Note: the PDK is modified. The flow below ran on ASAP7 with modified .lib files, in which the cells' delays, pin capacitances and power were randomly rescaled. The results are therefore not those of the original ASAP7. The other PDK files (.lef, .gds, wire RC) are unchanged.

**src/rtl/spi_frame_in_if.sv**
```systemverilog
// Frame-buffer write port and downstream send handshake of spi_frame_in.
// The master side writes the buffer and raises send; the slave side reports busy.
interface spi_frame_in_if #(
    parameter int addr_width = 9,
    parameter int data_width = 8
);
    logic [data_width-1:0] wdata;
    logic [addr_width-1:0] waddr;
    logic                  we;
    logic                  send;
    logic                  busy;

    modport master (output wdata, output waddr, output we, output send, input busy);
    modport slave  (input wdata, input waddr, input we, input send, output busy);
endinterface

```
**src/rtl/spi_frame_in.sv**
```systemverilog
// SPI slave front end: writes one LED frame into the circular frame buffer and hands it downstream.
// Define SPI_FRAME_IN_CHECKSUM_EN to require a trailing XOR checksum byte after the data bytes.
module spi_frame_in #(
    parameter int addr_width = 9,
    parameter int data_width = 8,
    parameter int n_LEDS     = 320,
    parameter int buf_depth  = 512
) (
    input  logic clk_sys,
    input  logic n_rst,
    input  logic spi_sck,
    input  logic spi_mosi,
    input  logic spi_ncs,
    output logic err_len,
    output logic err_ovr,
    spi_frame_in_if.master bus
);
    localparam int BW = (data_width > 1) ? $clog2(data_width) : 1;
    localparam int CW = $clog2(n_LEDS + 2);
    localparam logic [BW-1:0]         LAST_BIT  = BW'(data_width - 1);
    localparam logic [CW-1:0]         N_C       = CW'(n_LEDS);
    localparam logic [CW-1:0]         SAT_C     = CW'(n_LEDS + 1);
    localparam logic [addr_width-1:0] LAST_ADDR = addr_width'(buf_depth - 1);

    typedef enum logic [1:0] {IDLE, RECV, COMMIT} state_t;

    logic sck_meta_q, sck_sync_q, sck_prev_q;
    logic ncs_meta_q, ncs_sync_q, ncs_prev_q;
    logic mosi_meta_q, mosi_sync_q;

    state_t                state_q, state_d;
    logic [BW-1:0]         bit_cnt_q, bit_cnt_d;
    logic [CW-1:0]         byte_cnt_q, byte_cnt_d;
    logic [data_width-2:0] shift_q, shift_d;
    logic [addr_width-1:0] frame_base_q, frame_base_d;
    logic [addr_width-1:0] waddr_q, waddr_d;
    logic [data_width-1:0] wdata_q, wdata_d;
    logic                  we_q, we_d;
    logic                  send_q, send_d;
    logic                  err_len_q, err_len_d;
    logic                  err_ovr_q, err_ovr_d;
`ifdef SPI_FRAME_IN_CHECKSUM_EN
    logic [data_width-1:0] csum_q, csum_d;
    logic                  extra_q, extra_d;
`endif

    logic                  sck_rise, ncs_rise, ncs_fall;
    logic                  frame_ok, start_frame;
    logic [data_width-1:0] byte_next;

    function automatic logic [addr_width-1:0] addr_inc(input logic [addr_width-1:0] a);
        return (a == LAST_ADDR) ? '0 : a + 1'b1;
    endfunction

    // Two flops per async pin plus one history flop for edge detection.
    always_ff @(posedge clk_sys or negedge n_rst) begin
        if (!n_rst) begin
            sck_meta_q  <= 1'b0;
            sck_sync_q  <= 1'b0;
            sck_prev_q  <= 1'b0;
            ncs_meta_q  <= 1'b1;
            ncs_sync_q  <= 1'b1;
            ncs_prev_q  <= 1'b1;
            mosi_meta_q <= 1'b0;
            mosi_sync_q <= 1'b0;
        end else begin
            // NOTE: non-blocking assignments keep every flop sampling pre-edge values, so the chain really is two stages deep.
            sck_meta_q  <= spi_sck;
            sck_sync_q  <= sck_meta_q;
            sck_prev_q  <= sck_sync_q;
            ncs_meta_q  <= spi_ncs;
            ncs_sync_q  <= ncs_meta_q;
            ncs_prev_q  <= ncs_sync_q;
            mosi_meta_q <= spi_mosi;
            mosi_sync_q <= mosi_meta_q;
        end
    end

    assign sck_rise  = sck_sync_q & ~sck_prev_q;
    assign ncs_rise  = ncs_sync_q & ~ncs_prev_q;
    assign ncs_fall  = ~ncs_sync_q & ncs_prev_q;
    assign byte_next = {shift_q, mosi_sync_q};

`ifdef SPI_FRAME_IN_CHECKSUM_EN
    // The running XOR includes the trailer, so a matching trailer leaves zero.
    assign frame_ok = (byte_cnt_q == SAT_C) && (bit_cnt_q == '0) && (csum_q == '0) && !extra_q;
`else
    assign frame_ok = (byte_cnt_q == N_C) && (bit_cnt_q == '0);
`endif

    always_comb begin
        // NOTE: every signal gets a default first, so no path through the case can infer a latch.
        state_d      = state_q;
        bit_cnt_d    = bit_cnt_q;
        byte_cnt_d   = byte_cnt_q;
        shift_d      = shift_q;
        frame_base_d = frame_base_q;
        waddr_d      = waddr_q;
        wdata_d      = wdata_q;
        we_d         = 1'b0;
        send_d       = 1'b0;
        err_len_d    = 1'b0;
        err_ovr_d    = err_ovr_q;
        start_frame  = 1'b0;
`ifdef SPI_FRAME_IN_CHECKSUM_EN
        csum_d       = csum_q;
        extra_d      = extra_q;
`endif
        case (state_q)
            IDLE: begin
                if (ncs_fall) start_frame = 1'b1;
            end
            RECV: begin
                if (ncs_rise) begin
                    if (frame_ok) begin
                        state_d = COMMIT;
                    end else begin
                        state_d   = IDLE;
                        err_len_d = 1'b1;
                        waddr_d   = frame_base_q;
                    end
                end else if (sck_rise) begin
                    shift_d = byte_next[data_width-2:0];
                    if (bit_cnt_q == LAST_BIT) begin
                        bit_cnt_d = '0;
                        if (byte_cnt_q < N_C) begin
                            we_d    = 1'b1;
                            waddr_d = addr_inc(waddr_q);
                            wdata_d = byte_next;
                        end
                        if (byte_cnt_q != SAT_C) byte_cnt_d = byte_cnt_q + 1'b1;
`ifdef SPI_FRAME_IN_CHECKSUM_EN
                        // The counter saturates one past the trailer; a byte arriving there is an overrun.
                        if (byte_cnt_q == SAT_C) extra_d = 1'b1;
                        else                     csum_d  = csum_q ^ byte_next;
`endif
                    end else begin
                        bit_cnt_d = bit_cnt_q + 1'b1;
                    end
                end
            end
            COMMIT: begin
                if (!bus.busy) begin
                    send_d  = 1'b1;
                    state_d = IDLE;
                    if (ncs_fall) start_frame = 1'b1;
                end else if (ncs_fall) begin
                    err_ovr_d   = 1'b1;
                    start_frame = 1'b1;
                end
            end
            default: state_d = IDLE;
        endcase

        // The current waddr is the rewind point if the new frame turns out bad.
        if (start_frame) begin
            state_d      = RECV;
            bit_cnt_d    = '0;
            byte_cnt_d   = '0;
            frame_base_d = waddr_q;
`ifdef SPI_FRAME_IN_CHECKSUM_EN
            csum_d       = '0;
            extra_d      = 1'b0;
`endif
        end
    end

    always_ff @(posedge clk_sys or negedge n_rst) begin
        if (!n_rst) begin
            state_q      <= IDLE;
            bit_cnt_q    <= '0;
            byte_cnt_q   <= '0;
            shift_q      <= '0;
            frame_base_q <= '0;
            waddr_q      <= LAST_ADDR;
            wdata_q      <= '0;
            we_q         <= 1'b0;
            send_q       <= 1'b0;
            err_len_q    <= 1'b0;
            err_ovr_q    <= 1'b0;
`ifdef SPI_FRAME_IN_CHECKSUM_EN
            csum_q       <= '0;
            extra_q      <= 1'b0;
`endif
        end else begin
            state_q      <= state_d;
            bit_cnt_q    <= bit_cnt_d;
            byte_cnt_q   <= byte_cnt_d;
            shift_q      <= shift_d;
            frame_base_q <= frame_base_d;
            waddr_q      <= waddr_d;
            wdata_q      <= wdata_d;
            we_q         <= we_d;
            send_q       <= send_d;
            err_len_q    <= err_len_d;
            err_ovr_q    <= err_ovr_d;
`ifdef SPI_FRAME_IN_CHECKSUM_EN
            csum_q       <= csum_d;
            extra_q      <= extra_d;
`endif
        end
    end

    assign bus.wdata = wdata_q;
    assign bus.waddr = waddr_q;
    assign bus.we    = we_q;
    assign bus.send  = send_q;
    assign err_len   = err_len_q;
    assign err_ovr   = err_ovr_q;
endmodule

```
**src/flat_wrapper.sv**
```systemverilog
// flat-port wrapper written by rule: the top's interface ports become plain ports
module spi_frame_in_flat 
#(
    parameter int addr_width = 9,
    parameter int data_width = 8,
    parameter int n_LEDS     = 320,
    parameter int buf_depth  = 512
)
  (clk_sys, n_rst, spi_sck, spi_mosi, spi_ncs, err_len, err_ovr, bus_wdata, bus_waddr, bus_we, bus_send, bus_busy);
  spi_frame_in_if #(.addr_width(addr_width), .data_width(data_width)) bus_i ();
  input  logic clk_sys;
  input  logic n_rst;
  input  logic spi_sck;
  input  logic spi_mosi;
  input  logic spi_ncs;
  output logic err_len;
  output logic err_ovr;
  output wire logic [$bits(bus_i.wdata)-1:0] bus_wdata;
  output wire logic [$bits(bus_i.waddr)-1:0] bus_waddr;
  output wire logic [$bits(bus_i.we)-1:0] bus_we;
  output wire logic [$bits(bus_i.send)-1:0] bus_send;
  input wire logic [$bits(bus_i.busy)-1:0] bus_busy;
  assign bus_wdata = bus_i.wdata;
  assign bus_waddr = bus_i.waddr;
  assign bus_we = bus_i.we;
  assign bus_send = bus_i.send;
  assign bus_i.busy = bus_busy;
  spi_frame_in #(.addr_width(addr_width), .data_width(data_width), .n_LEDS(n_LEDS), .buf_depth(buf_depth)) u_core (.clk_sys(clk_sys), .n_rst(n_rst), .spi_sck(spi_sck), .spi_mosi(spi_mosi), .spi_ncs(spi_ncs), .err_len(err_len), .err_ovr(err_ovr), .bus(bus_i));
endmodule
```
**config.mk**
```make
export PLATFORM = asap7
export DESIGN_NAME = spi_frame_in_flat
export DESIGN_NICKNAME = d
export VERILOG_FILES = /design/src/rtl/spi_frame_in_if.sv /design/src/rtl/spi_frame_in.sv /design/src/flat_wrapper.sv
export SDC_FILE = /design/constraint.sdc
export NUM_CORES = 1
export LEC_CHECK = 0
export ABC_CLOCK_PERIOD_IN_PS = 280
export BC_NLDM_LIB_FILES = /design/modified/asap7sc7p5t_AO_RVT_FF_nldm_211120.lib /design/modified/asap7sc7p5t_INVBUF_RVT_FF_nldm_220122.lib /design/modified/asap7sc7p5t_OA_RVT_FF_nldm_211120.lib /design/modified/asap7sc7p5t_SIMPLE_RVT_FF_nldm_211120.lib /design/modified/asap7sc7p5t_SEQ_RVT_FF_nldm_220123.lib
export BUFFER_PORTS_ARGS = -buffer_cell BUFx2_ASAP7_75t_R
export CORE_ASPECT_RATIO = 1.2
export CORE_MARGIN = 1.2
export CORE_UTILIZATION = 35
export CORNER = BC
export CTS_CLUSTER_DIAMETER = 8
export DETAILED_ROUTE_END_ITERATION = 16
export PLACE_DENSITY_LB_ADDON = 0.25
export SLEW_MARGIN = 20
export SYNTH_ARGS = -nofsm -noshare
export SYNTH_HDL_FRONTEND = slang
export SYNTH_SLANG_ARGS = --single-unit
```
**constraint.sdc**
```tcl
# times in ps, capacitances in fF
create_clock -name clk_sys -period 280 [get_ports clk_sys]
set_clock_uncertainty 5 [all_clocks]
set_input_delay 56 -clock clk_sys [delete_from_list [all_inputs] [get_ports clk_sys]]
set_output_delay 56 -clock clk_sys [all_outputs]
set_load 5 [all_outputs]
```
**asap7_excerpts/config.mk**
```make
# From asap7/config.mk (excerpt)
# A value set with ?= is a default, which the design's own settings replace.
export DONT_USE_CELLS          = *x1p*_ASAP7* *xp*_ASAP7*
export DONT_USE_CELLS          += SDF* ICG*
export PLACE_DENSITY ?= 0.60
export MIN_ROUTING_LAYER       ?= M2
export MIN_CLK_ROUTING_LAYER   ?= M4
export MAX_ROUTING_LAYER       ?= M7
```
**asap7_excerpts/tech.lef**
```lef
# From asap7/lef/asap7_tech_1x_201209.lef (excerpt)
LAYER M1
  TYPE ROUTING ;
  DIRECTION VERTICAL ;
  PITCH 0.036 ;
  WIDTH 0.018 ;
END M1
LAYER M2
  TYPE ROUTING ;
  DIRECTION HORIZONTAL ;
  WIDTH 0.018 ;
  PITCH 0.045 0.036 ;
END M2
LAYER M3
  TYPE ROUTING ;
  DIRECTION VERTICAL ;
  PITCH 0.036 ;
  WIDTH 0.018 ;
END M3
LAYER M4
  TYPE ROUTING ;
  DIRECTION HORIZONTAL ;
  PITCH 0.048 ;
  WIDTH 0.024 ;
END M4
LAYER M5
  TYPE ROUTING ;
  DIRECTION VERTICAL ;
  PITCH 0.048 ;
  WIDTH 0.024 ;
END M5
LAYER M6
  TYPE ROUTING ;
  DIRECTION HORIZONTAL ;
  PITCH 0.064 ;
  WIDTH 0.032 ;
END M6
LAYER M7
  TYPE ROUTING ;
  DIRECTION VERTICAL ;
  PITCH 0.064 ;
  WIDTH 0.032 ;
  TYPE ROUTING ;
  DIRECTION VERTICAL ;
END M7
# From asap7/lef/asap7sc7p5t_28_R_1x_220121a.lef (excerpt)
SITE asap7sc7p5t
  CLASS CORE ;
  SIZE 0.054 BY 0.270 ;
END asap7sc7p5t
```
**asap7_excerpts/setRC.tcl**
```tcl
# From asap7/setRC.tcl (excerpt)
# Resistance in kohm and capacitance in fF, per um of wire. Final timing uses extracted values instead.
set_layer_rc -layer M2 -resistance 4.62311E-02 -capacitance 1.84542E-01
set_layer_rc -layer M3 -resistance 3.63251E-02 -capacitance 1.53955E-01
set_layer_rc -layer M4 -resistance 2.03083E-02 -capacitance 1.89434E-01
set_layer_rc -layer M5 -resistance 1.93005E-02 -capacitance 1.71593E-01
set_layer_rc -layer M6 -resistance 1.18619E-02 -capacitance 1.76146E-01
set_layer_rc -layer M7 -resistance 1.25311E-02 -capacitance 1.47030E-01
set_wire_rc -signal -resistance 3.23151E-02 -capacitance 1.73323E-01
set_wire_rc -clock -resistance 5.13971E-02 -capacitance 1.44549E-01
```
**asap7_excerpts/modified/cells.lib**
```liberty
/* Modified .lib (not the original ASAP7 values) */
/* Excerpt of the modified library that the flow read. It holds, for a selection of cell families,
   the type with the most instances after synthesis (run 1). Some cells of the worst setup path
   after layout (run 1) are included. Delay tables are given for some arcs of that path, cut to the
   rows and columns near its slews and loads. Of an arc's conditions, only those that set its delay
   on the path are kept. The other tables are samples, cut to their first index points. Units and
   nominal conditions, the same in each file, are given once. Everything else is left out. */
/* /design/modified/asap7sc7p5t_AO_RVT_FF_nldm_211120.lib (modified) */
library (asap7sc7p5t_AO_RVT_FF_nldm_211120) {
  delay_model : table_lookup;
  capacitive_load_unit (1,ff);
  leakage_power_unit : "1pW";
  time_unit : "1ps";
  voltage_unit : "1V";
  nom_voltage : 0.77;
  lu_table_template (delay_template_7x7_x1) {
    variable_1 : input_net_transition;
    variable_2 : total_output_net_capacitance;
  }
  power_lut_template (power_template_7x7_x1) {
    variable_1 : input_transition_time;
    variable_2 : total_output_net_capacitance;
  }
  cell (AO22x2_ASAP7_75t_R) {
    area : 0.1458;
    pin (Y) {
      direction : output;
      function : "(A1 * A2) + (B1 * B2)";
      timing () {
        related_pin : "A1";
        timing_sense : positive_unate;
        timing_type : combinational;
        when : "(A2 * !B1 * !B2)";
        cell_rise (delay_template_7x7_x1) {
          index_1 ("40, 80");
          index_2 ("1.44, 2.88");
          values ( \
            "24.3308, 27.1368", \
            "29.0296, 31.9154" \
          );
        }
      }
    }
    pin (A1) {
      direction : input;
      capacitance : 0.549796;
    }
    pin (A2) {
      direction : input;
      capacitance : 0.597545;
    }
    pin (B1) {
      direction : input;
      capacitance : 0.585006;
    }
    pin (B2) {
      direction : input;
      capacitance : 0.622815;
    }
  }
  cell (AOI21x1_ASAP7_75t_R) {
    area : 0.11664;
    leakage_power () {
      value : 171.28;
    }
    pin (Y) {
      direction : output;
      function : "(!A1 * !B) + (!A2 * !B)";
      internal_power () {
        related_pin : "B";
        when : "(!A1 * !A2)";
        rise_power (power_template_7x7_x1) {
          index_1 ("5, 10");
          index_2 ("0.36, 0.72, 1.44");
          values ( \
            "0.522928, 0.530627, 0.538629", \
            "0.514128, 0.518399, 0.525934" \
          );
        }
      }
    }
    pin (A1) {
      direction : input;
      capacitance : 1.1902;
    }
    pin (A2) {
      direction : input;
      capacitance : 1.04618;
    }
    pin (B) {
      direction : input;
      capacitance : 1.19196;
    }
  }
}
/* /design/modified/asap7sc7p5t_INVBUF_RVT_FF_nldm_220122.lib (modified) */
library (asap7sc7p5t_INVBUF_RVT_FF_nldm_211120) {
  lu_table_template (delay_template_7x7_x1) {
    variable_1 : input_net_transition;
    variable_2 : total_output_net_capacitance;
  }
  cell (BUFx2_ASAP7_75t_R) {
    area : 0.0729;
    leakage_power () {
      value : 110.463;
    }
    pin (Y) {
      direction : output;
      function : "A";
      timing () {
        related_pin : "A";
        timing_sense : positive_unate;
        timing_type : combinational;
        cell_rise (delay_template_7x7_x1) {
          index_1 ("5, 10, 20");
          index_2 ("1.44, 2.88, 5.76");
          values ( \
            "15.0146, 17.7206, 22.5189", \
            "16.8187, 19.5178, 24.319", \
            "20.016, 22.6982, 27.4873" \
          );
        }
      }
    }
    pin (A) {
      direction : input;
      capacitance : 0.478945;
    }
  }
  cell (INVx1_ASAP7_75t_R) {
    area : 0.04374;
    leakage_power () {
      value : 32.29;
    }
    pin (Y) {
      direction : output;
      function : "!A";
      timing () {
        related_pin : "A";
        timing_sense : negative_unate;
        timing_type : combinational;
        cell_rise (delay_template_7x7_x1) {
          index_1 ("5, 10, 20");
          index_2 ("0.72, 1.44");
          values ( \
            "5.40546, 7.46082", \
            "6.94372, 9.21103", \
            "9.12066, 12.1323" \
          );
        }
      }
    }
    pin (A) {
      direction : input;
      capacitance : 0.444415;
    }
  }
}
/* /design/modified/asap7sc7p5t_OA_RVT_FF_nldm_211120.lib (modified) */
library (asap7sc7p5t_OA_RVT_FF_nldm_211120) {
  lu_table_template (delay_template_7x7_x1) {
    variable_1 : input_net_transition;
    variable_2 : total_output_net_capacitance;
  }
  cell (OA21x2_ASAP7_75t_R) {
    area : 0.10206;
    leakage_power () {
      value : 217.843;
    }
    pin (Y) {
      direction : output;
      function : "(A1 * B) + (A2 * B)";
      timing () {
        related_pin : "A1";
        timing_sense : positive_unate;
        timing_type : combinational;
        cell_rise (delay_template_7x7_x1) {
          index_1 ("5, 10");
          index_2 ("1.44, 2.88");
          values ( \
            "22.7233, 26.4", \
            "24.8466, 28.5241" \
          );
        }
      }
    }
    pin (A1) {
      direction : input;
      capacitance : 0.451401;
    }
    pin (A2) {
      direction : input;
      capacitance : 0.473398;
    }
    pin (B) {
      direction : input;
      capacitance : 0.464514;
    }
  }
}
/* /design/modified/asap7sc7p5t_SIMPLE_RVT_FF_nldm_211120.lib (modified) */
library (asap7sc7p5t_SIMPLE_RVT_FF_nldm_250407) {
  lu_table_template (delay_template_7x7) {
    variable_1 : input_net_transition;
    variable_2 : total_output_net_capacitance;
  }
  power_lut_template (power_template_7x7) {
    variable_1 : input_transition_time;
    variable_2 : total_output_net_capacitance;
  }
  cell (AND2x2_ASAP7_75t_R) {
    area : 0.08748;
    cell_leakage_power : 145.309;
    leakage_power () {
      value : 145.309;
    }
    pin (Y) {
      direction : output;
      function : "(A * B)";
      timing () {
        related_pin : "A";
        timing_sense : positive_unate;
        timing_type : combinational;
        cell_rise (delay_template_7x7) {
          index_1 ("5, 10");
          index_2 ("1.44, 2.88");
          values ( \
            "12.754, 14.9379", \
            "13.6053, 15.7871" \
          );
        }
      }
      internal_power () {
        related_pin : "B";
        rise_power (power_template_7x7) {
          index_1 ("5, 10, 20");
          index_2 ("1.44, 2.88");
          values ( \
            "0.947057, 0.978683", \
            "0.932737, 0.960381", \
            "0.914715, 0.931814" \
          );
        }
      }
    }
    pin (A) {
      direction : input;
      capacitance : 0.395869;
    }
    pin (B) {
      direction : input;
      capacitance : 0.403908;
    }
  }
  cell (NAND2x1_ASAP7_75t_R) {
    area : 0.08748;
    cell_leakage_power : 147.506;
    leakage_power () {
      value : 147.506;
    }
    pin (Y) {
      direction : output;
      function : "(!A) + (!B)";
      timing () {
        related_pin : "A";
        timing_sense : negative_unate;
        timing_type : combinational;
        cell_rise (delay_template_7x7) {
          index_1 ("20, 40, 80");
          index_2 ("5.76, 11.52");
          values ( \
            "23.8067, 37.5279", \
            "30.141, 43.8624", \
            "40.4247, 56.5056" \
          );
        }
      }
    }
    pin (A) {
      direction : input;
      capacitance : 1.06819;
    }
    pin (B) {
      direction : input;
      capacitance : 1.06974;
    }
  }
  cell (NOR2x1_ASAP7_75t_R) {
    area : 0.08748;
    cell_leakage_power : 59.6348;
    leakage_power () {
      value : 59.6348;
    }
    pin (Y) {
      direction : output;
      function : "(!A * !B)";
      timing () {
        related_pin : "A";
        timing_sense : negative_unate;
        timing_type : combinational;
        cell_rise (delay_template_7x7) {
          index_1 ("5, 10");
          index_2 ("0.72, 1.44, 2.88");
          values ( \
            "6.24663, 7.9858, 11.3874", \
            "7.36866, 9.16334, 12.5819" \
          );
        }
      }
    }
    pin (A) {
      direction : input;
      capacitance : 1.04586;
    }
    pin (B) {
      direction : input;
      capacitance : 1.06002;
    }
  }
  cell (OR2x2_ASAP7_75t_R) {
    area : 0.08748;
    pin (Y) {
      direction : output;
      function : "(A) + (B)";
      timing () {
        related_pin : "B";
        timing_sense : positive_unate;
        timing_type : combinational;
        cell_fall (delay_template_7x7) {
          index_1 ("10, 20, 40");
          index_2 ("1.44, 2.88, 5.76");
          values ( \
            "26.5735, 30.251, 36.4004", \
            "31.1174, 34.7742, 40.9377", \
            "38.0337, 41.8239, 48.1005" \
          );
        }
      }
    }
    pin (A) {
      direction : input;
      capacitance : 0.442072;
    }
    pin (B) {
      direction : input;
      capacitance : 0.440472;
    }
  }
  cell (OR3x1_ASAP7_75t_R) {
    area : 0.08748;
    cell_leakage_power : 71.3506;
    leakage_power () {
      value : 71.3506;
    }
    pin (Y) {
      direction : output;
      function : "(A) + (B) + (C)";
      timing () {
        related_pin : "C";
        timing_sense : positive_unate;
        timing_type : combinational;
        cell_fall (delay_template_7x7) {
          index_1 ("5, 10, 20, 40, 80");
          index_2 ("1.44, 2.88, 5.76, 11.52");
          values ( \
            "33.4728, 39.8618, 50.9334, 71.4405", \
            "34.7979, 41.1852, 52.2649, 72.7779", \
            "37.3343, 43.7246, 54.8139, 75.3465", \
            "41.2873, 47.8621, 59.1083, 79.7191", \
            "47.423, 54.1914, 65.6805, 86.4775" \
          );
        }
      }
    }
    pin (A) {
      direction : input;
      capacitance : 0.503345;
    }
    pin (B) {
      direction : input;
      capacitance : 0.472154;
    }
    pin (C) {
      direction : input;
      capacitance : 0.497626;
    }
  }
  cell (TIEHIx1_ASAP7_75t_R) {
    area : 0.04374;
    cell_leakage_power : 1.1243;
    leakage_power () {
      value : 1.1243;
    }
    pin (H) {
      direction : output;
      function : "1";
    }
  }
  cell (XOR2x2_ASAP7_75t_R) {
    area : 0.16038;
    cell_leakage_power : 201.882;
    leakage_power () {
      value : 201.882;
    }
    pin (Y) {
      direction : output;
      function : "(A * !B) + (!A * B)";
      timing () {
        related_pin : "A";
        timing_sense : non_unate;
        timing_type : combinational;
        cell_rise (delay_template_7x7) {
          index_1 ("5, 10, 20");
          index_2 ("1.44, 2.88, 5.76");
          values ( \
            "33.3287, 37.0587, 43.4084", \
            "35.4458, 39.1818, 45.5302", \
            "39.1277, 42.8668, 49.2192" \
          );
        }
      }
    }
    pin (A) {
      direction : input;
      capacitance : 0.836494;
    }
    pin (B) {
      direction : input;
      capacitance : 0.908662;
    }
  }
}
/* /design/modified/asap7sc7p5t_SEQ_RVT_FF_nldm_220123.lib (modified) */
library (asap7sc7p5t_SEQ_RVT_FF_nldm_220123) {
  lu_table_template (delay_template_7x7) {
    variable_1 : input_net_transition;
    variable_2 : total_output_net_capacitance;
  }
  power_lut_template (passive_power_template_7x1) {
    variable_1 : input_transition_time;
  }
  cell (DFFASRHQNx1_ASAP7_75t_R) {
    area : 0.37908;
    leakage_power () {
      value : 272.66;
    }
    pin (QN) {
      direction : output;
      function : "IQN";
      timing () {
        related_pin : "CLK";
        timing_sense : non_unate;
        timing_type : rising_edge;
        cell_fall (delay_template_7x7) {
          index_1 ("10, 20");
          index_2 ("2.88, 5.76, 11.52");
          values ( \
            "39.1185, 46.9192, 59.5027", \
            "41.3903, 49.1913, 61.7726" \
          );
        }
      }
    }
    pin (CLK) {
      direction : input;
      capacitance : 0.402522;
      internal_power () {
        when : "(!D * !RESETN * !SETN * !QN)";
        rise_power (passive_power_template_7x1) {
          index_1 ("5, 10");
          values ( \
            "0.545235, 0.537346" \
          );
        }
      }
    }
    pin (D) {
      direction : input;
      capacitance : 0.498743;
    }
    pin (RESETN) {
      direction : input;
      capacitance : 0.642327;
    }
    pin (SETN) {
      direction : input;
      capacitance : 0.931568;
    }
    ff (IQN,IQNN) {
      clear : "!SETN";
      clocked_on : "CLK";
      next_state : "!D";
      preset : "!RESETN";
    }
  }
}
```
(results with the modified .lib)
Use of the excerpt's cells after synthesis (run 1)
{ "synth_cells_by_type": {"columns": ["cell_type", "count", "area_um2"], "rows": [
  ["DFFASRHQNx1", 59, 22.366],
  ["INVx1", 38, 1.662],
  ["AND2x2", 23, 2.012],
  ["AOI21x1", 21, 2.449],
  ["NAND2x1", 15, 1.312],
  ["OR3x1", 14, 1.225],
  ["OA21x2", 13, 1.327],
  ["BUFx2", 11, 0.802],
  ["NOR2x1", 6, 0.525],
  ["OR2x2", 4, 0.350],
  ["AO22x2", 3, 0.437],
  ["XOR2x2", 1, 0.160],
  ["TIEHIx1", 1, 0.044],
  ["types not in the excerpt (19)", 61, 6.882],
  ["total", 270, 41.553]
]} }

Cell delays on the worst setup path of the routed design (run 1)
Extracted parasitics: loads include the wires, and delays are computed at the effective capacitance, not at the whole load.
{ "layout_launch": {"kind": "reg2reg", "launch_clk_at_ps": 50.9} }
{ "layout_path_arcs": {"columns": ["cell_type", "arc", "edge_in_out", "input_wire_delay_ps", "input_transition_ps", "output_load_fF", "cell_delay_ps", "out_arrival_ps"], "rows": [
  ["DFFASRHQNx1", "CLK -> QN", "rise -> fall", 0.0, 15.4, 2.88, 40.2, 91.1],
  ["OR3x1", "C -> Y", "fall -> fall", 0.2, 22.1, 2.51, 42.4, 133.7],
  ["OR2x2", "B -> Y", "fall -> fall", 0.2, 26.7, 0.53, 31.1, 164.9],
  ["OR3x1", "C -> Y", "fall -> fall", 0.0, 9.3, 6.31, 53.3, 218.3],
  ["NAND2x1", "A -> Y", "fall -> rise", 1.0, 56.0, 10.16, 45.1, 264.3],
  ["AO22x2", "A1 -> Y", "rise -> rise", 0.7, 67.0, 0.61, 25.9, 290.9]
]} }
{ "layout_path_end": {"arrival_ps": 290.9, "t_required_ps": 315.1, "path_slack_ps": 24.2} }

(results with the modified .lib)
==> results of run 1 <==
[power by group through the flow]
| stage | Clock [W] | Combinational, W | Sequential [W] |
|---|---|---|---|
| 2_1_floorplan | 0 | 0.000194 | 0.000586 |
| 3_5_place_dp | 0 | 0.000229 | 0.000594 |
| 5_1_grt | 0.000212 | 0.000240 | 0.000587 |
| 4_1_cts | 0.000203 | 0.000230 | 0.000583 |
| 3_3_place_gp | 0 | 0.000227 | 0.000593 |
| 6_report | 0.000198 | 0.000228 | 0.000583 |
[logic make-up (layout without fill, tap and decap cells)]
family	Yosys count	in the layout	synth area share (%)
AND/OR/NAND/NOR	84	84	18.53
AO/OA/AOI/OAI	72	72	20.28
flip-flops	59	59	53.82
buffers and inverters	53	89	6.877
other	1	59	0.1053
XOR/XNOR	1	1	0.3860
[flip-flops by register name, indices dropped and copies added (netlist names), 2 cells and up]
name                 cells
u_core.bit_cnt_q         3
u_core.bus.waddr         9
u_core.bus.wdata         8
u_core.byte_cnt_q        9
u_core.frame_base_q      9
u_core.shift_q           7
u_core.state_q           2
[cell usage in the layout (no fill, tap or decap), types with 3 or more instances in the layout]
cell type	count
AND4x1	3
INVx1	40
NOR2x1	6
OR4x1	3
AND2x2	23
NAND2x1	15
DFFASRHQNx1	59
OA211x2	3
BUFx4	9
OA21x2	13
OR3x1	14
AO21x1	14
AO22x2	3
AOI21x1	21
TIEHIx1	59
AO32x1	4
OAI21x1	5
BUFx3	4
AND3x1	10
AO22x1	3
OR2x2	4
BUFx2	29
[through the flow]
stage	hold WS [ps]	util [%]	cell area [µm²]	setup WS [ps]	instances
after floorplan	19.64	-	44.09	53.55	328
after global placement	19.88	41.77	47.92	30.54	432
after detailed placement	20.16	41.77	47.92	27.40	432
after CTS	0.4469	43.22	49.59	24.11	449
after global routing	10.39	43.28	49.66	16.75	450
final	11.61	43.28	49.66	24.15	450
[metal layers]
layer  up-vias  share of wire, %
M7           -                 0
M6           0                 0
M5           0               3.7
M4          28               5.8
M3          88                52
M2        1513                39
M1        1025                 -
[final cells by class]
| type | instances | share of cell area, % |
|---|---|---|
| clock buffers | 11 | 2.554 |
| clock inverters | 4 | 0.4991 |
| inverters | 40 | 3.611 |
| multi-input cells | 157 | 32.80 |
| flip-flops and latches | 59 | 45.04 |
| well taps | 86 | 5.050 |
| tie cells | 59 | 5.197 |
| repair buffers | 34 | 5.255 |
[repair_timing]
action | in CTS | in global routing
setup endpoints to repair | 0 | 0
hold buffers | 2 | 1
hold endpoints to repair | 2 | 1
[worst paths after layout]
path                            slack [ps]                start  depth (start not counted)                  end
max in group asynchronous              190                n_rst                          2    u_core.ncs_meta_q
worst min register to register          19    u_core.ncs_meta_q                          1    u_core.ncs_sync_q
min in group clk_sys                    15              spi_ncs                          2    u_core.ncs_meta_q
worst max-delay path                    24  u_core.bit_cnt_q[1]                          5  u_core.bus.waddr[7]
worst min-delay path                    12                n_rst                          1  u_core.bus.wdata[5]
worst max register to register          24  u_core.bit_cnt_q[1]                          5  u_core.bus.waddr[7]
==> results by group, run 1 <==
GRT
  • Most used routing layer: M2
  • GR Util M2: 11.04%
  • M3 Track Usage GR: 10.41%
  • Vias in the first global route: 2,546
  • Global-route wire length before repair: 1.187 mm
  • M4 Use GR: 1.859%
  • Largest net degree at the start of global routing: 31
  • Congestion Overflow GR: 0
  • GRT Total Usage: 5.224%

Logic synthesis
  • Async set or reset register ratio after synthesis: 100.0%
  • Mapped cell area: 41.55 µm²
  • Synth top cells by count: DFFASRHQNx1 (59), INVx1 (38), AND2x2 (23), AOI21x1 (21), NAND2x1 (15)
  • Ys flop type: DFFASRHQNx1
  • Yosys reg bits: 59
  • Top cell type by total area after synthesis: DFFASRHQNx1
  • Top cells by area, synth: DFFASRHQNx1 (54%), AOI21x1 (5.9%), AND2x2 (4.8%), INVx1 (4.0%), OA21x2 (3.2%)
  • Distinct cell type count of the synthesized netlist: 32
  • Top-count cell post-synth: DFFASRHQNx1
  • Avg Synthesized Cell Area: 0.1539 µm²
  • Post-synthesis sequential area ratio: 53.82%
  • Share of the synthesized area in the top cell type: 53.82%
  • Yosys warning count: 1
  • Cell count after synthesis: 270

Power
  • Pwr/cell area: 20,320 nW/µm²
  • Comb pwr share: 22.6%
  • VDD IR max: 5.569 mV
  • Seq pwr share: 57.8%
  • Pint: 0.0007566 W
  • Switching share of total power: 25.01%
  • Clock network power share: 19.6%
  • Leakage: 33.52 nW
  • Total power: 0.001009 W
  • Net switching power: 0.0002524 W

Detailed routing
  • First-pass DRT Iterations: 3
  • M3 routed WL: 362 µm
  • WL final: 702 µm
  • Vias: 2,654
  • Avg WL per Cell: 1.560 µm
  • # DRC: 0
  • Via/cell ratio: 5.898
  • Initial drt markers: 71
  • WL M4: 41 µm
  • Wl on M2: 273 µm
  • Post-DRT Antenna Nets: 0

Cells and area
  • ANT cells: 0
  • Nets@finish: 366
  • Register Area: 22.37 µm²
  • Multi-input logic area: 16.29 µm²
  • # fillers: 604
  • Fraction of layout cells with a size suffix above 1: 27.20%
  • Layout Area Growth over Synthesis: 19.51%

Setup path
  • Crit Path Class: register to register
  • CP cell instances: OR3x1, OR2x2, OR3x1, NAND2x1, AO22x2
  • CP max-delay cell: OR3x1
  • Crit-path leading delay family: simple AND/OR/NAND/NOR gates
  • Critical path data required time: 315 ps
  • Max incr delay on CP: 53 ps
  • CP bufs+invs: 0
  • Critical Path AT: 291 ps
  • CP Launch Type: register
  • CP most frequent cell: OR3x1
  • CP endpoint kind: register
  • Maximum fanout along the worst path: 9

Flow run
  • Max_cap viols: 0

Floorplan
  • Chip height: 14.34 µm
  • Die Area: 177.0 µm²
  • Starting Density: 36.22%
  • Core ar.: 114.7 µm²
  • Top-level I/O count: 27
  • Die W: 12.35 µm
  • FP Rows: 43

STA
  • Max-slew violation count: 0
  • FMAX: 3909 MHz
  • Final worst path period need: 255.8 ps
  • Setup Viol. Count Final: 0
  • Period utilization: 91.37%
  • Worst rel slew slack: 78.62%
  • RSZ-0062 raised after global routing: false
  • Hold Violations, Final: 0
  • Setup TNS: 0 ps
  • Tightest Pin Transition: 68.43 ps

Place
  • Post-detail-place hpwl: 504.6 µm
  • # port buffers: 26
  • GPL Wtd Cong: 0.5364

CTS
  • CTS tree: done
  • CTS Buffer Depth: 2
  • Clock tree sinks: 59
  • CTS Buf Count: 9
  • Clk slew on worst S/H paths: 16 ps
  • Setup bufs post-CTS: 0
  • PostCTS Resize Cnt: 0
  • Clock Latency Late Sink: 52 ps
  • CTS H-tree depth: 3
  • Clk Tree Root Cell: BUFx4

Min path
  • Hold crit path type: input port to asynchronous set/reset pin

Outcome
  • Status: finished, final reports clean
(Power assumes the default switching activity.)
==> run 2: changes to the inputs <==
- GPL_ROUTABILITY_DRIVEN: not set -> 0
- REMOVE_ABC_BUFFERS: not set -> 1
(results with the modified .lib)
==> run 2 against run 1 <==
Maximum frequency grew 3.2%; largest power group unchanged; largest cell class unchanged; wire length grew 3.4%; final cell count is 0.22% lower; non-clock buffer count fell by 1; power down 0.93%; critical path depth increased by 1; clock power shrank 6%; first-iteration DRC count rose by 31%; die area is the same; sequential power is essentially flat.
==> results by group, run 2 (synthesis results as in run 1) <==
Setup path
  • Crit Path Class: register to register
  • CP cell instances: OR3x1, OR2x2, OR3x1, BUFx3, AO32x1, AOI21x1
  • Max incr delay on CP: 43 ps (-10 ps)
  • CP endpoint kind: register
  • CP most frequent cell: OR3x1
  • CP Launch Type: register
  • CP max-delay cell: OR3x1
  • CP bufs+invs: 1 (+1)
  • Crit-path leading delay family: simple AND/OR/NAND/NOR gates
  • Critical Path AT: 282 ps (-9 ps)
  • Maximum fanout along the worst path: 15 (+6)
  • Critical path data required time: 314 ps (about the same)

Detailed routing
  • Via/cell ratio: 5.944 (+0.79%)
  • WL final: 726 µm (+3.4%)
  • First-pass DRT Iterations: 4 (+1)
  • WL M4: 37 µm (-9.8%)
  • # DRC: 0 (unchanged)
  • Avg WL per Cell: 1.617 µm (+3.6%)
  • Initial drt markers: 93 (+31%)
  • Post-DRT Antenna Nets: 0 (unchanged)
  • Wl on M2: 285 µm (+4.4%)
  • Vias: 2,669 (+0.57%)
  • M3 routed WL: 374 µm (+3.3%)

Power
  • Leakage: 33.27 nW (-0.73%)
  • VDD IR max: 5.829 mV (+4.7%)
  • Pwr/cell area: 20,190 nW/µm² (-0.64%)

STA
  • Setup Viol. Count Final: 0 (unchanged)
  • Setup TNS: 0 ps (unchanged)
  • Max-slew violation count: 0 (unchanged)
  • Final worst path period need: 247.9 ps (-7.927 ps)
  • Tightest Pin Transition: 87.45 ps (+19.02 ps)
  • FMAX: 4034 MHz (+3.2%)
  • Min Hold Slack: 14.79 ps (+3.176 ps)
  • RSZ-0062 raised after global routing: false
  • Hold Violations, Final: 0 (unchanged)
  • Worst rel slew slack: 72.67% (-5.9 points)
  • Period utilization: 88.54% (-2.8 points)

CTS
  • CTS H-tree depth: 3 (unchanged)
  • Clk Tree Root Cell: BUFx4
  • PostCTS Resize Cnt: 0 (unchanged)
  • Setup bufs post-CTS: 0 (unchanged)
  • Clock Latency Late Sink: 52 ps (about the same)
  • Clock tree sinks: 59 (unchanged)
  • CTS Buffer Depth: 2 (unchanged)
  • CTS Buf Count: 9 (unchanged)
  • Clk slew on worst S/H paths: 16 ps (about the same)
  • CTS tree: done

Floorplan
  • Die W: 12.35 µm (unchanged)
  • Top-level I/O count: 27 (unchanged)
  • Starting Density: 36.22% (unchanged)
  • Chip height: 14.34 µm (unchanged)
  • Core ar.: 114.7 µm² (unchanged)
  • FP Rows: 43 (unchanged)
  • Die Area: 177.0 µm² (unchanged)

Cells and area
  • Fin util: 43.16% (-0.13 points)
  • Cell area after layout: 49.51 µm² (-0.29%)
  • Fraction of layout cells with a size suffix above 1: 27.55% (+0.35 points)
  • Layout Area Growth over Synthesis: 19.16%
  • Nets@finish: 365 (-0.27%)
  • ANT cells: 0 (unchanged)
  • Commonest non-fill, non-tap cells in the layout: DFFASRHQNx1 (59), TIEHIx1 (59), INVx1 (38), BUFx2 (29), AND2x2 (23)

Place
  • Post-detail-place hpwl: 514.8 µm (+2.0%)
  • # port buffers: 26 (unchanged)
  • Placement Cell Area: 47.90 µm² (about the same)

Flow run
  • Max_cap viols: 0 (unchanged)

Outcome
  • Status: finished, final reports clean

GRT
  • GRT Total Usage: 5.264% (+0.039 points)
  • Largest net degree at the start of global routing: 25 (-19%)
  • Global-route wire length before repair: 1.215 mm (+2.4%)
  • Vias in the first global route: 2,615 (+2.7%)
  • Congestion Overflow GR: 0 (unchanged)

Min path
  • Hold crit path type: input port to asynchronous set/reset pin
==> run 2: area by class of cell <==
class,instances,area (µm²)
Tap cell,86,2.508
Fill cell,620,65.22
Inverter,40,1.793
Tie cell,59,2.581
Sequential cell,59,22.37
Multi-Input combinational cell,157,16.29
Timing Repair Buffer,33,2.581
Clock inverter,6,0.4811
Clock buffer,9,0.9185
==> run 2: power by group <==
part / internal (W) / switching, W
Sequential: 0.000527 / 0.0000562
Combinational: 0.000126 / 0.000103
Clock: 0.0000850 / 0.000102
Total: 0.000738 / 0.000262
==> run 2: stage by stage <==
stage	setup slack, ps	instances	total power [W]
after global placement	40.02	431	0.0008215
after detailed placement	35.95	431	0.0008240
final	32.08	449	0.0009996
after CTS	33.15	449	0.001005
after floorplan	11.70	315	0.0007769
after global routing	27.36	449	0.001029
==> run 2: final timing paths <==
check | startpoint | to | slack [ps] | cells after the start
worst max register to register | u_core.bit_cnt_q[1] | u_core.bus.waddr[4] | 32 | 6
worst max-delay path | u_core.bit_cnt_q[1] | u_core.bus.waddr[4] | 32 | 6
worst min register to register | u_core.sck_meta_q | u_core.sck_sync_q | 20 | 1
max in group asynchronous | n_rst | u_core.ncs_sync_q | 184 | 2
worst min-delay path | n_rst | u_core.byte_cnt_q[3] | 15 | 1
min in group clk_sys | spi_mosi | u_core.mosi_meta_q | 15 | 2
==> run 2: routing by layer <==
layer	global-route usage (%)	vias up	share of wire (%)
M1	-	1023	-
M2	11.42	1540	39
M3	10.46	81	52
M4	1.497	25	5.1
M5	2.421	0	3.9
M6	0	0	0
M7	0	-	0
==> run 2: repair_timing <==
action	4_1_cts	5_1_grt
hold endpoints to repair	3	0
endpoints found under the setup margin	0	0
hold buffers	3	0
==> run 2: worst reg2reg max path: stages (launching register included) <==
cell	delay, ps
DFFASRHQNx1	41
OR3x1	43
OR2x2	32
OR3x1	43
BUFx3	32
AO32x1	30
AOI21x1	10
